<file path="src/rtl/tick_irq_gen.sv">
// tick_irq_gen: N_CH independent periodic interrupt channels.
// Each channel divides clk by (div+1) and raises a pending flag on every
// period wrap. The pending flags are ORed into one interrupt request, and
// irq_id reports the lowest-numbered pending channel.
// Optional feature: define TICK_IRQ_OVR_EN to build the sticky per-channel
// overrun flags. Without it, ovr is tied to zero and no overrun flops exist.
module tick_irq_gen #(
  parameter int N_CH      = 2,
  parameter int CNT_W     = 16,
  parameter int DIV_RESET = 6249,
  localparam int CH_W     = (N_CH > 1) ? $clog2(N_CH) : 1
) (
  input  logic             clk,
  input  logic             reset,
  input  logic             div_we,
  input  logic [CH_W-1:0]  div_ch,
  input  logic [CNT_W-1:0] div_data,
  input  logic [N_CH-1:0]  en,
  input  logic [N_CH-1:0]  mask,
  input  logic [N_CH-1:0]  ack,
  output logic [N_CH-1:0]  pend,
  output logic [N_CH-1:0]  ovr,
  output logic             ei_req,
  output logic [CH_W-1:0]  irq_id
);

  localparam logic [CNT_W-1:0] DIV_INIT = CNT_W'(DIV_RESET);

  genvar gi;
  generate
    for (gi = 0; gi < N_CH; gi++) begin : g_ch
      logic [CNT_W-1:0] cnt_reg;
      logic [CNT_W-1:0] div_reg;
      logic             pend_reg;
      logic             wr_hit;
      logic             at_end;
      logic             tick;

      // A write whose channel index is out of range matches no channel,
      // so it is silently dropped.
      assign wr_hit = div_we && (int'(div_ch) == gi);
      assign at_end = (cnt_reg == div_reg);
      // A divisor write restarts the period, so it also swallows a tick
      // that would otherwise land on the same edge.
      assign tick   = en[gi] && at_end && !wr_hit;

      // Period counter and divisor register.
      always_ff @(posedge clk or posedge reset) begin
        if (reset) begin
          cnt_reg <= '0;
          div_reg <= DIV_INIT;
        end else if (wr_hit) begin
          cnt_reg <= '0;
          div_reg <= div_data;
        end else if (!en[gi] || at_end) begin
          cnt_reg <= '0;
        end else begin
          cnt_reg <= cnt_reg + 1'b1;
        end
      end

      // Pending flag: mask clears, tick sets (beats ack), ack clears.
      always_ff @(posedge clk or posedge reset) begin
        if (reset) begin
          pend_reg <= 1'b0;
        end else if (mask[gi]) begin
          pend_reg <= 1'b0;
        end else if (tick) begin
          pend_reg <= 1'b1;
        end else if (ack[gi]) begin
          pend_reg <= 1'b0;
        end
      end

      assign pend[gi] = pend_reg;

`ifdef TICK_IRQ_OVR_EN
      logic ovr_reg;

      // Sticky overrun: a tick arriving while the previous one is still
      // unserviced. Ack or mask always clears, even against a new tick.
      always_ff @(posedge clk or posedge reset) begin
        if (reset) begin
          ovr_reg <= 1'b0;
        end else if (ack[gi] || mask[gi]) begin
          ovr_reg <= 1'b0;
        end else if (tick && pend_reg) begin
          ovr_reg <= 1'b1;
        end
      end

      assign ovr[gi] = ovr_reg;
`endif
    end
  endgenerate

`ifndef TICK_IRQ_OVR_EN
  assign ovr = '0;
`endif

  assign ei_req = |pend;

  // Lowest-numbered pending channel wins; zero when nothing is pending.
  always_comb begin
    irq_id = '0;
    for (int i = N_CH - 1; i >= 0; i--) begin
      if (pend[i]) begin
        irq_id = CH_W'(i);
      end
    end
  end

endmodule

</file>
<file path="config.mk">
export PLATFORM = asap7
export DESIGN_NAME = tick_irq_gen
export DESIGN_NICKNAME = d
export VERILOG_FILES = /design/src/rtl/tick_irq_gen.sv
export SDC_FILE = /design/constraint.sdc
export NUM_CORES = 1
export LEC_CHECK = 0
export CAP_MARGIN = 15
export CORE_UTILIZATION = 45
export CORNER = BC
export DETAILED_ROUTE_END_ITERATION = 16
export DONT_BUFFER_PORTS = 1
export PLACE_DENSITY_LB_ADDON = 0.12
export SLEW_MARGIN = 20
export SYNTH_ARGS = -nofsm -noshare
export SYNTH_HDL_FRONTEND = slang
export SYNTH_SLANG_ARGS = --single-unit
</file>
<file path="constraint.sdc">
# times in ps, capacitances in fF
create_clock -name clk -period 395 [get_ports clk]
set_input_delay 19.75 -clock clk [delete_from_list [all_inputs] [get_ports clk]]
set_output_delay 19.75 -clock clk [all_outputs]
set_load 10 [all_outputs]
</file>
==> run_results.csv, run 1 <==
group,metric,value,unit
die,die_area,153,sq um
drt,viasPerCell,6.21,
drt,dr_wl_m3,403,um
pwr,p_leak,0.0289,uW
die,fp.coreArea,106,sq um
die,die_h,12.4,um
synth,synthCells,292,
drt,routedWlPerCell,1.71,um
layout,seq_area,25.0,sq um
critical_path,rr_worst_depth,5,
placement,dpl_worst_slack,173,ps
drt,wl_m2,382,um
grt,grt_max_degree,67,
grt,gr-total-overflow,0,
drt,firstDrtPassIters,3,
critical_path,cp_slowest_cell,"DFFASRHQNx1",
clock_network,cts_sinks,66,
drt,drtIter0Drc,124,
pwr,p_total,465,uW
layout,n_antenna_cell,0,
timing,maxSlewHeadroom,0.260,
pwr,powerDensity,7820,nW/um^2
timing,fmax,4.45,GHz
pwr,intPower,324,uW
die,ioPinCount,32,
clock_network,clk_latency,45,ps
timing,finalCriticalPeriod,225,ps
timing,setup_ws,170,ps
placement,gp_congestion,0.520,
pwr,swShare,0.303,
clock_network,cts_htree_levels,3,
grt,grt_pass1_vias,2943,
timing,fin_tns_setup,0,ps
worst_hold_path,hp-class,"in2reg",
synth,ys_warn_count,1,
synth,avgSynthCellArea,0.166,sq um
clock_network,cts_setup_buffers,0,
drt,vias,3166,
synth,netlist_area,48.5,sq um
synth,synth_cell_types,25,
critical_path,arrival,258,ps
clock_network,cts_tree,"done",
die,initial_utilization,0.459,
pwr,p_sw,141,uW
timing,rsz0062_at_grt,"no",
critical_path,cp_cell_sequence,"OR4x2 -> OR3x2 -> OR4x1 -> XOR2x2 -> AND2x4",
outcome,status,"finished, final reports clean",
pwr,ir_drop,0.00248,V
timing,slew_viol_final,0,
critical_path,start_kind,"flip-flop",
pwr,p_comb_frac,0.226,
timing,hold_violations,0,
layout,drive_above_1_share,0.424,
layout,fillers,547,
clock_network,clk_pin_slew,22,ps
critical_path,slowest_delay,60,ps
placement,dp_hpwl,578,um
timing,setup_violations,0,
synth,synth_seq_area_share,0.516,
critical_path,endpoint_kind,"flip-flop",
timing,whs,5.79,ps
clock_network,cts_inserted_buffers,9,
critical_path,required,429,ps
timing,fin_skew,4.28,ps
timing,period_share,0.568,
drt,drc,0,
drt,highest-signal-layer,"M5",
drt,drt-total-wl,873,um
drt,final_antenna_net_count,0,
grt,grt_pass1_wl,1.42,mm
flow_run,drv_cap,0,
placement,io_buffers,0,
drt,wl_m4,66,um
clock_network,clockRootBuffer,"BUFx2",
layout,multi_input_area,22.2,sq um
die,die_width,12.4,um
timing,worst_pin_slew,237,ps
pwr,seq_power_share,0.466,
synth,synth-seq-cells,66,
die,rows,38,
layout,final_common_cell,"BUFx2",
critical_path,crit_type,"reg2reg",
worst_hold_path,hold_depth,3,
layout,mostFrequentLayoutCells,"84 x BUFx2, 66 x DFFASRHQNx1, 66 x TIEHIx1, 53 x NAND2x1",
grt,grt.total_usage,0.0724,
layout,synthToLayoutAreaGrowth,22.5,%
layout,layout.nets,459,
pwr,clockPowerShare,0.308,
clock_network,clock_path_buffers,2,
critical_path,worst-path-max-fanout,7,
[power groups by stage]
stage                     sequential (uW)  combinational [uW]  clock, uW
after floorplan                       220                79.3          0
after global placement                223                82.6          0
after detailed placement              222                82.6          0
after CTS                             217                 101        145
after global routing                  218                 110        152
final                                 217                 105        143
[Yosys cell counts]
| cell type | count | area, sq um |
|---|---|---|
| XNOR2x2 | 32 | 5.13 |
| AND2x4 | 2 | 0.292 |
| DFFASRHQNx1 | 66 | 25.0 |
| NAND2x1 | 53 | 4.64 |
| TIEHIx1 | 1 | 0.0437 |
| BUFx2 | 10 | 0.729 |
| OR3x1 | 8 | 0.700 |
| OR3x4 | 1 | 0.131 |
| AND5x1 | 4 | 0.467 |
| OR4x1 | 8 | 0.816 |
| TIELOx1 | 1 | 0.0437 |
| AND2x2 | 9 | 0.787 |
| OA21x2 | 32 | 3.27 |
| OR3x2 | 1 | 0.102 |
| AND3x1 | 24 | 2.10 |
| AO33x2 | 2 | 0.292 |
| OAI21x1 | 6 | 0.700 |
| XOR2x2 | 8 | 1.28 |
| OR4x2 | 2 | 0.233 |
| INVx1 | 8 | 0.350 |
| AOI21x1 | 2 | 0.233 |
| AND4x1 | 4 | 0.408 |
| BUFx3 | 2 | 0.175 |
| OR2x4 | 2 | 0.233 |
| OR2x2 | 4 | 0.350 |
[metrics by stage]
step                std cells  utilization  instance area [sq um]
global route              510        0.562                   59.4
finish                    510        0.562                   59.4
CTS                       496        0.552                   58.4
floorplan                 358            -                   51.4
detailed placement        424        0.500                   52.9
global placement          424        0.500                   52.9
[layer usage]
layer	vias to the layer above	track usage
M1	1189	-
M2	1825	0.186
M3	132	0.129
M4	20	0.0182
M5	0	0.0259
M6	0	0
M7	-	0
[kinds of logic after synthesis]
group                     after synthesis  share of synthesized area
xor gates and xnor gates               40                      0.132
AOI/OAI and AO/OA                      42                     0.0925
other                                   2                    0.00180
buffers and inverters                  20                     0.0258
and+or+nand+nor                       122                      0.232
DFF                                    66                      0.516
[cell type report]
type,instances,area share
Inverter,8,0.00613
Clock buffer,12,0.0191
Multi-Input combinational cell,204,0.373
Sequential cell,66,0.421
Tie cell,68,0.0500
Tap cell,76,0.0373
Timing Repair Buffer,76,0.0937
[what timing repair did]
| action | in CTS | in global routing |
|---|---|---|
| hold buffers | 60 | 14 |
| endpoints found under the setup margin | 0 | 0 |
| endpoints found under the hold margin | 34 | 14 |
| resized for setup | 0 | 0 |
[worst max-delay path: cells and delay by family, from the launching register on]
kind | cells | cell delay [ps]
XOR/XNOR | 1 | 27
AND/OR/NAND/NOR | 4 | 124
flip-flops | 1 | 60
[final timing paths]
kind | start | end | slack [ps]
worst max-delay path | g_ch[1].cnt_reg[0] | g_ch[1].cnt_reg[15] | 170
worst min-delay path | en[1] | g_ch[1].cnt_reg[2] | 6
worst max register to register | g_ch[1].cnt_reg[0] | g_ch[1].cnt_reg[15] | 170
worst min register to register | g_ch[0].div_reg[3] | g_ch[0].div_reg[3] | 50
max in group asynchronous | reset | g_ch[1].div_reg[11] | 295
min in group asynchronous | reset | g_ch[1].div_reg[2] | 9
Note: power is estimated with default switching activity, not from simulation.
==> inputs of run 2 (changes only) <==
==> constraint.sdc (replaced) <==
# times in ps, capacitances in fF
create_clock -name clk -period 206 [get_ports clk]
set_input_delay 10.3 -clock clk [delete_from_list [all_inputs] [get_ports clk]]
set_output_delay 10.3 -clock clk [all_outputs]
set_load 10 [all_outputs]
==> run 2 against run 1 <==
Sequential share of layout area shrank 3.0 points. Via count rose by 8.1%. Hold slack got worse by 0.71 ps. Clock skew fell by 0.081 ps. Routed wire length up 9.9%. Sequential power increased by 90%. Critical path type unchanged. Largest cell class unchanged.
==> run_results.csv, run 2 (synthesis results as in run 1) <==
group,metric,value,unit
drt,vias,3422,
clock_network,cts_sinks,66,
drt,routedWlPerCell,1.69,um
layout,final_cell_area,64.0,sq um
drt,wl_m2,383,um
drt,firstDrtPassIters,4,
timing,whs,5.08,ps
clock_network,cts_htree_levels,3,
drt,viasPerCell,6.05,
layout,mostFrequentLayoutCells,"113 x BUFx2, 66 x DFFASRHQNx1, 66 x TIEHIx1, 53 x NAND2x1",
placement,dp_cells,444,
timing,rsz0062_at_grt,"no",
grt,gr-total-overflow,0,
placement,dp_hpwl,624,um
clock_network,clk_latency,47,ps
grt,m3_usage,0.151,
drt,final_antenna_net_count,0,
die,die_area,153,sq um
placement,placedInstanceArea,54.8,sq um
drt,wl_m4,92,um
timing,finalCriticalPeriod,201,ps
layout,drive_above_1_share,0.490,
timing,hold_violations,0,
critical_path,r2r_setup_slack,5,ps
timing,setup_violations,0,
die,die_h,12.4,um
clock_network,clk_pin_slew,26,ps
clock_network,clock_path_buffers,2,
grt,gr-usage-m4,0.0208,
timing,worst_pin_slew,127,ps
timing,slew_viol_final,0,
critical_path,start_kind,"flip-flop",
grt,grt_pass1_wl,1.53,mm
pwr,p_leak,0.0335,uW
die,ioPinCount,32,
clock_network,cts-resized-gates,0,
drt,drt-total-wl,959,um
worst_hold_path,hp-class,"in2reg",
layout,final_common_cell,"BUFx2",
clock_network,cts_inserted_buffers,9,
die,fp.coreArea,106,sq um
layout,n_antenna_cell,0,
worst_hold_path,hold_depth,5,
layout,layout.nets,511,
critical_path,slowest_delay,57,ps
placement,dpl_worst_slack,6.72,ps
placement,gp_congestion,0.537,
critical_path,required,239,ps
critical_path,r2r_start,"g_ch[0].cnt_reg[2]",
layout,layout.cells.non_filler,566,
worst_hold_path,hold_start,"en[1]",
worst_hold_path,hold_path_end,"g_ch[1].cnt_reg[3]",
outcome,status,"finished, final reports clean",
layout,fillers,536,
clock_network,clockRootBuffer,"BUFx2",
placement,io_buffers,0,
timing,setup_ws,5.13,ps
critical_path,cp_cell_sequence,"OR4x2 -> BUFx3 -> OR3x1 -> OR2x2 -> NAND2x1 -> AND3x1",
drt,drc,0,
critical_path,rr_worst_depth,6,
die,die_width,12.4,um
critical_path,critical_path_buf_inv_count,1,
flow_run,drv_cap,0,
critical_path,worstReg2RegEnd,"g_ch[0].cnt_reg[7]",
pwr,powerDensity,14700,nW/um^2
die,initial_utilization,0.459,
critical_path,crit_family,"simple AND/OR/NAND/NOR gates",
timing,period_share,0.975,
timing,fin_skew,4.20,ps
grt,grt_max_degree,37,
critical_path,crit_type,"reg2reg",
die,rows,38,
critical_path,endpoint_kind,"flip-flop",
critical_path,arrival,234,ps
drt,dr_wl_m3,461,um
timing,fmax,4.98,GHz
clock_network,cts_tree,"done",
timing,maxSlewHeadroom,0.604,
grt,grt_pass1_vias,3171,
grt,grt_most_used_layer,"M2",
critical_path,cp_slowest_cell,"DFFASRHQNx1",
drt,drtIter0Drc,75,
grt,grt.total_usage,0.0793,
layout,synthToLayoutAreaGrowth,31.8,%
critical_path,worst-path-max-fanout,4,
pwr,ir_drop,0.00608,V
grt,grt_use_m2,0.194,
run 2: worst min-delay path: stages:
cell and delay (ps):
BUFx2 12, NAND2x1 9, AOI21x1 7, BUFx6f 14
AND3x1 12
run 2: how the worst max path moves through the flow:
| stage | slack, ps | cells after the start | to | startpoint |
|---|---|---|---|---|
| after global placement | 6 | 5 | g_ch[1].cnt_reg[15] | g_ch[1].cnt_reg[6] |
| after global routing | 0.2 | 5 | g_ch[1].cnt_reg[15] | g_ch[1].cnt_reg[6] |
| final | 5 | 6 | g_ch[0].cnt_reg[7] | g_ch[0].cnt_reg[2] |
| after CTS | 3 | 5 | g_ch[1].cnt_reg[8] | g_ch[1].cnt_reg[9] |
| after floorplan | -3 | 5 | g_ch[1].cnt_reg[15] | g_ch[1].cnt_reg[0] |
| after detailed placement | 7 | 5 | g_ch[1].cnt_reg[15] | g_ch[1].cnt_reg[6] |
run 2: per-layer routing:
layer / up-vias / part of all wire
M5: 0 / 0.022
M3: 200 / 0.48
M6: 0 / 0
M4: 19 / 0.096
M1: 1297 / -
M2: 1906 / 0.40
M7: - / 0
run 2: power breakdown:
group	switching [uW]	internal [uW]	leakage, uW
logic	90.3	140	0.0251
registers	30.4	381	0.00735
clock network	190	108	0.000962
total	311	630	0.0335
run 2: area by class of cell:
type | count | area (sq um) | share of cell area
clock buffers | 10 | 0.889 | 0.0139
clock inverters | 6 | 0.481 | 0.00752
inverters | 8 | 0.365 | 0.00570
multi-input cells | 204 | 22.2 | 0.346
flip-flops and latches | 66 | 25.0 | 0.391
well taps | 76 | 2.22 | 0.0346
tie cells | 68 | 2.97 | 0.0465
repair buffers | 128 | 9.86 | 0.154
run 2: repair_timing:
action | 4_1_cts | 5_1_grt
endpoints found under the setup margin | 0 | 12
endpoints found under the hold margin | 130 | 24
setup buffers | 0 | 2
hold buffers | 95 | 9
run 2: through the flow:
stage | util | setup TNS [ps] | total power, uW
floorplan | - | -5.12 | 574
global placement | 0.518 | 0 | 591
detailed placement | 0.518 | 0 | 591
CTS | 0.596 | 0 | 940
global route | 0.604 | 0 | 974
finish | 0.604 | 0 | 941
==> inputs of run 3 (changes only) <==
--- a/config.mk
+++ b/config.mk
@@ -10,6 +10,7 @@
 export CORNER = BC
 export DETAILED_ROUTE_END_ITERATION = 16
 export DONT_BUFFER_PORTS = 1
+export HOLD_SLACK_MARGIN = 8.0
 export PLACE_DENSITY_LB_ADDON = 0.12
 export SLEW_MARGIN = 20
 export SYNTH_ARGS = -nofsm -noshare
==> run 3 against run 2 <==
Utilization grew 0.28 points. Sequential share of layout area shrank 0.18 points. Combinational power grew 3%. Setup slack is essentially flat. Global-route usage shrank 0.065 points. Register-to-register slack is essentially flat. Critical path depth is the same.
==> run_results.csv, run 3 (synthesis results as in run 1) <==
group,metric,value,unit
outcome,status,"finished, final reports clean",
critical_path,start_kind,"flip-flop",
critical_path,cp_cell_sequence,"OR4x2 -> BUFx3 -> OR3x1 -> OR2x2 -> NAND2x1 -> AND3x1",
critical_path,arrival,234,ps
critical_path,rr_worst_depth,6,
die,rows,38,
layout,mostFrequentLayoutCells,"117 x BUFx2, 66 x DFFASRHQNx1, 66 x TIEHIx1, 53 x NAND2x1",
critical_path,cp_num_cells,6,
pwr,p_leak,0.0337,uW
critical_path,crit_family,"simple AND/OR/NAND/NOR gates",
critical_path,worst-path-max-fanout,4,
critical_path,cp_slowest_cell,"DFFASRHQNx1",
placement,placedInstanceArea,54.8,sq um
drt,drt-total-wl,942,um
timing,worst_pin_slew,151,ps
clock_network,cts_sinks,66,
layout,fillers,542,
clock_network,cts_inserted_buffers,9,
die,fp.coreArea,106,sq um
worst_hold_path,hp-class,"in2reg",
worst_hold_path,hold_depth,5,
timing,maxSlewHeadroom,0.529,
grt,grt_pass1_vias,3181,
pwr,powerDensity,14800,nW/um^2
timing,fin_skew,4.14,ps
layout,layout.cells.non_filler,570,
clock_network,clock_path_buffers,2,
layout,n_antenna_cell,0,
placement,dpl_worst_slack,6.72,ps
layout,utilization,0.607,
timing,slew_viol_final,0,
grt,grt_pass1_wl,1.52,mm
drt,firstDrtPassIters,3,
drt,drc,0,
clock_network,cts_tree,"done",
drt,routedWlPerCell,1.65,um
critical_path,slowest_delay,57,ps
drt,final_antenna_net_count,0,
critical_path,crit_type,"reg2reg",
flow_run,drv_cap,0,
layout,multi_input_area,22.2,sq um
timing,setup_ws,5.14,ps
timing,finalCriticalPeriod,201,ps
timing,rsz0062_at_grt,"no",
die,die_h,12.4,um
grt,grt_max_degree,43,
layout,seq_area,25.0,sq um
placement,gp_congestion,0.537,
grt,gr-total-overflow,0,
critical_path,critical_path_buf_inv_count,1,
clock_network,clk_latency,47,ps
placement,io_buffers,0,
die,ioPinCount,32,
clock_network,clockRootBuffer,"BUFx2",
die,die_width,12.4,um
timing,setup_violations,0,
pwr,ir_drop,0.00612,V
placement,dp_cells,444,
die,initial_utilization,0.459,
timing,fmax,4.98,GHz
timing,period_share,0.975,
clock_network,cts_htree_levels,3,
drt,vias,3421,
grt,grt.total_usage,0.0787,
layout,synthToLayoutAreaGrowth,32.4,%
timing,hold_violations,0,
critical_path,endpoint_kind,"flip-flop",
layout,final_cell_area,64.3,sq um
layout,layout.nets,515,
critical_path,required,239,ps
drt,viasPerCell,6.00,
layout,drive_above_1_share,0.494,
die,die_area,153,sq um
drt,drtIter0Drc,83,
placement,dp_hpwl,624,um
layout,final_common_cell,"BUFx2",
clock_network,clk_pin_slew,27,ps
clock_network,cts-resized-gates,0,
-- run 3: cell types whose count changed in the layout (fill, tap and decap cells not counted), sizes merged --
cell | before | now
BUF | 138 | 142
-- run 3: what timing repair did --
item	CTS	global route
endpoints found under the hold margin	132	4
setup endpoints to repair	0	12
setup buffers	0	2
hold buffers	101	7
-- run 3: path summary, 6_finish.rpt --
path	start	endpoint	slack (ps)
setup / recovery	g_ch[0].cnt_reg[2]	g_ch[0].cnt_reg[7]	5
hold / removal	div_data[13]	g_ch[0].div_reg[13]	12
setup reg to reg	g_ch[0].cnt_reg[2]	g_ch[0].cnt_reg[7]	5
hold reg to reg	g_ch[0].cnt_reg[7]	g_ch[0].cnt_reg[7]	53
max in group asynchronous	reset	g_ch[1].div_reg[11]	89
min in group asynchronous	reset	g_ch[0].div_reg[1]	20
-- run 3: where the power goes --
part / switching [uW] / internal, uW / total [uW] / leakage [uW]
logic: 91.8 / 146 / 238 / 0.0254
registers: 30.5 / 382 / 412 / 0.00735
clock network: 190 / 108 / 298 / 0.000962
total: 312 / 636 / 948 / 0.0337
-- run 3: through the flow --
stage	hold slack, ps	power (uW)	setup TNS [ps]
CTS	-16.6	947	0
finish	12.1	948	0
global route	8.88	981	0
detailed placement	15.4	591	0
floorplan	15.2	574	-5.12
global placement	15.3	591	0
-- run 3: worst min-delay path, delay by kind of cell --
| family | cells | cell delay (ps) |
|---|---|---|
| AO/OA/AOI/OAI | 1 | 16 |
| buffers and inverters | 4 | 47 |
-- run 3: cell type report --
| type | count | area share |
|---|---|---|
| flip-flops and latches | 66 | 0.389 |
| multi-input cells | 204 | 0.345 |
| clock inverters | 6 | 0.00749 |
| inverters | 8 | 0.00567 |
| clock buffers | 10 | 0.0138 |
| well taps | 76 | 0.0345 |
| tie cells | 68 | 0.0463 |
| repair buffers | 132 | 0.158 |
-- run 3: layer usage --
layer	track usage	up-vias	wire length (um)
M1	-	1305	-
M2	0.191	1922	387
M3	0.152	177	463
M4	0.0195	17	73
M5	0.0259	0	18
M6	0	0	0
M7	0	-	0
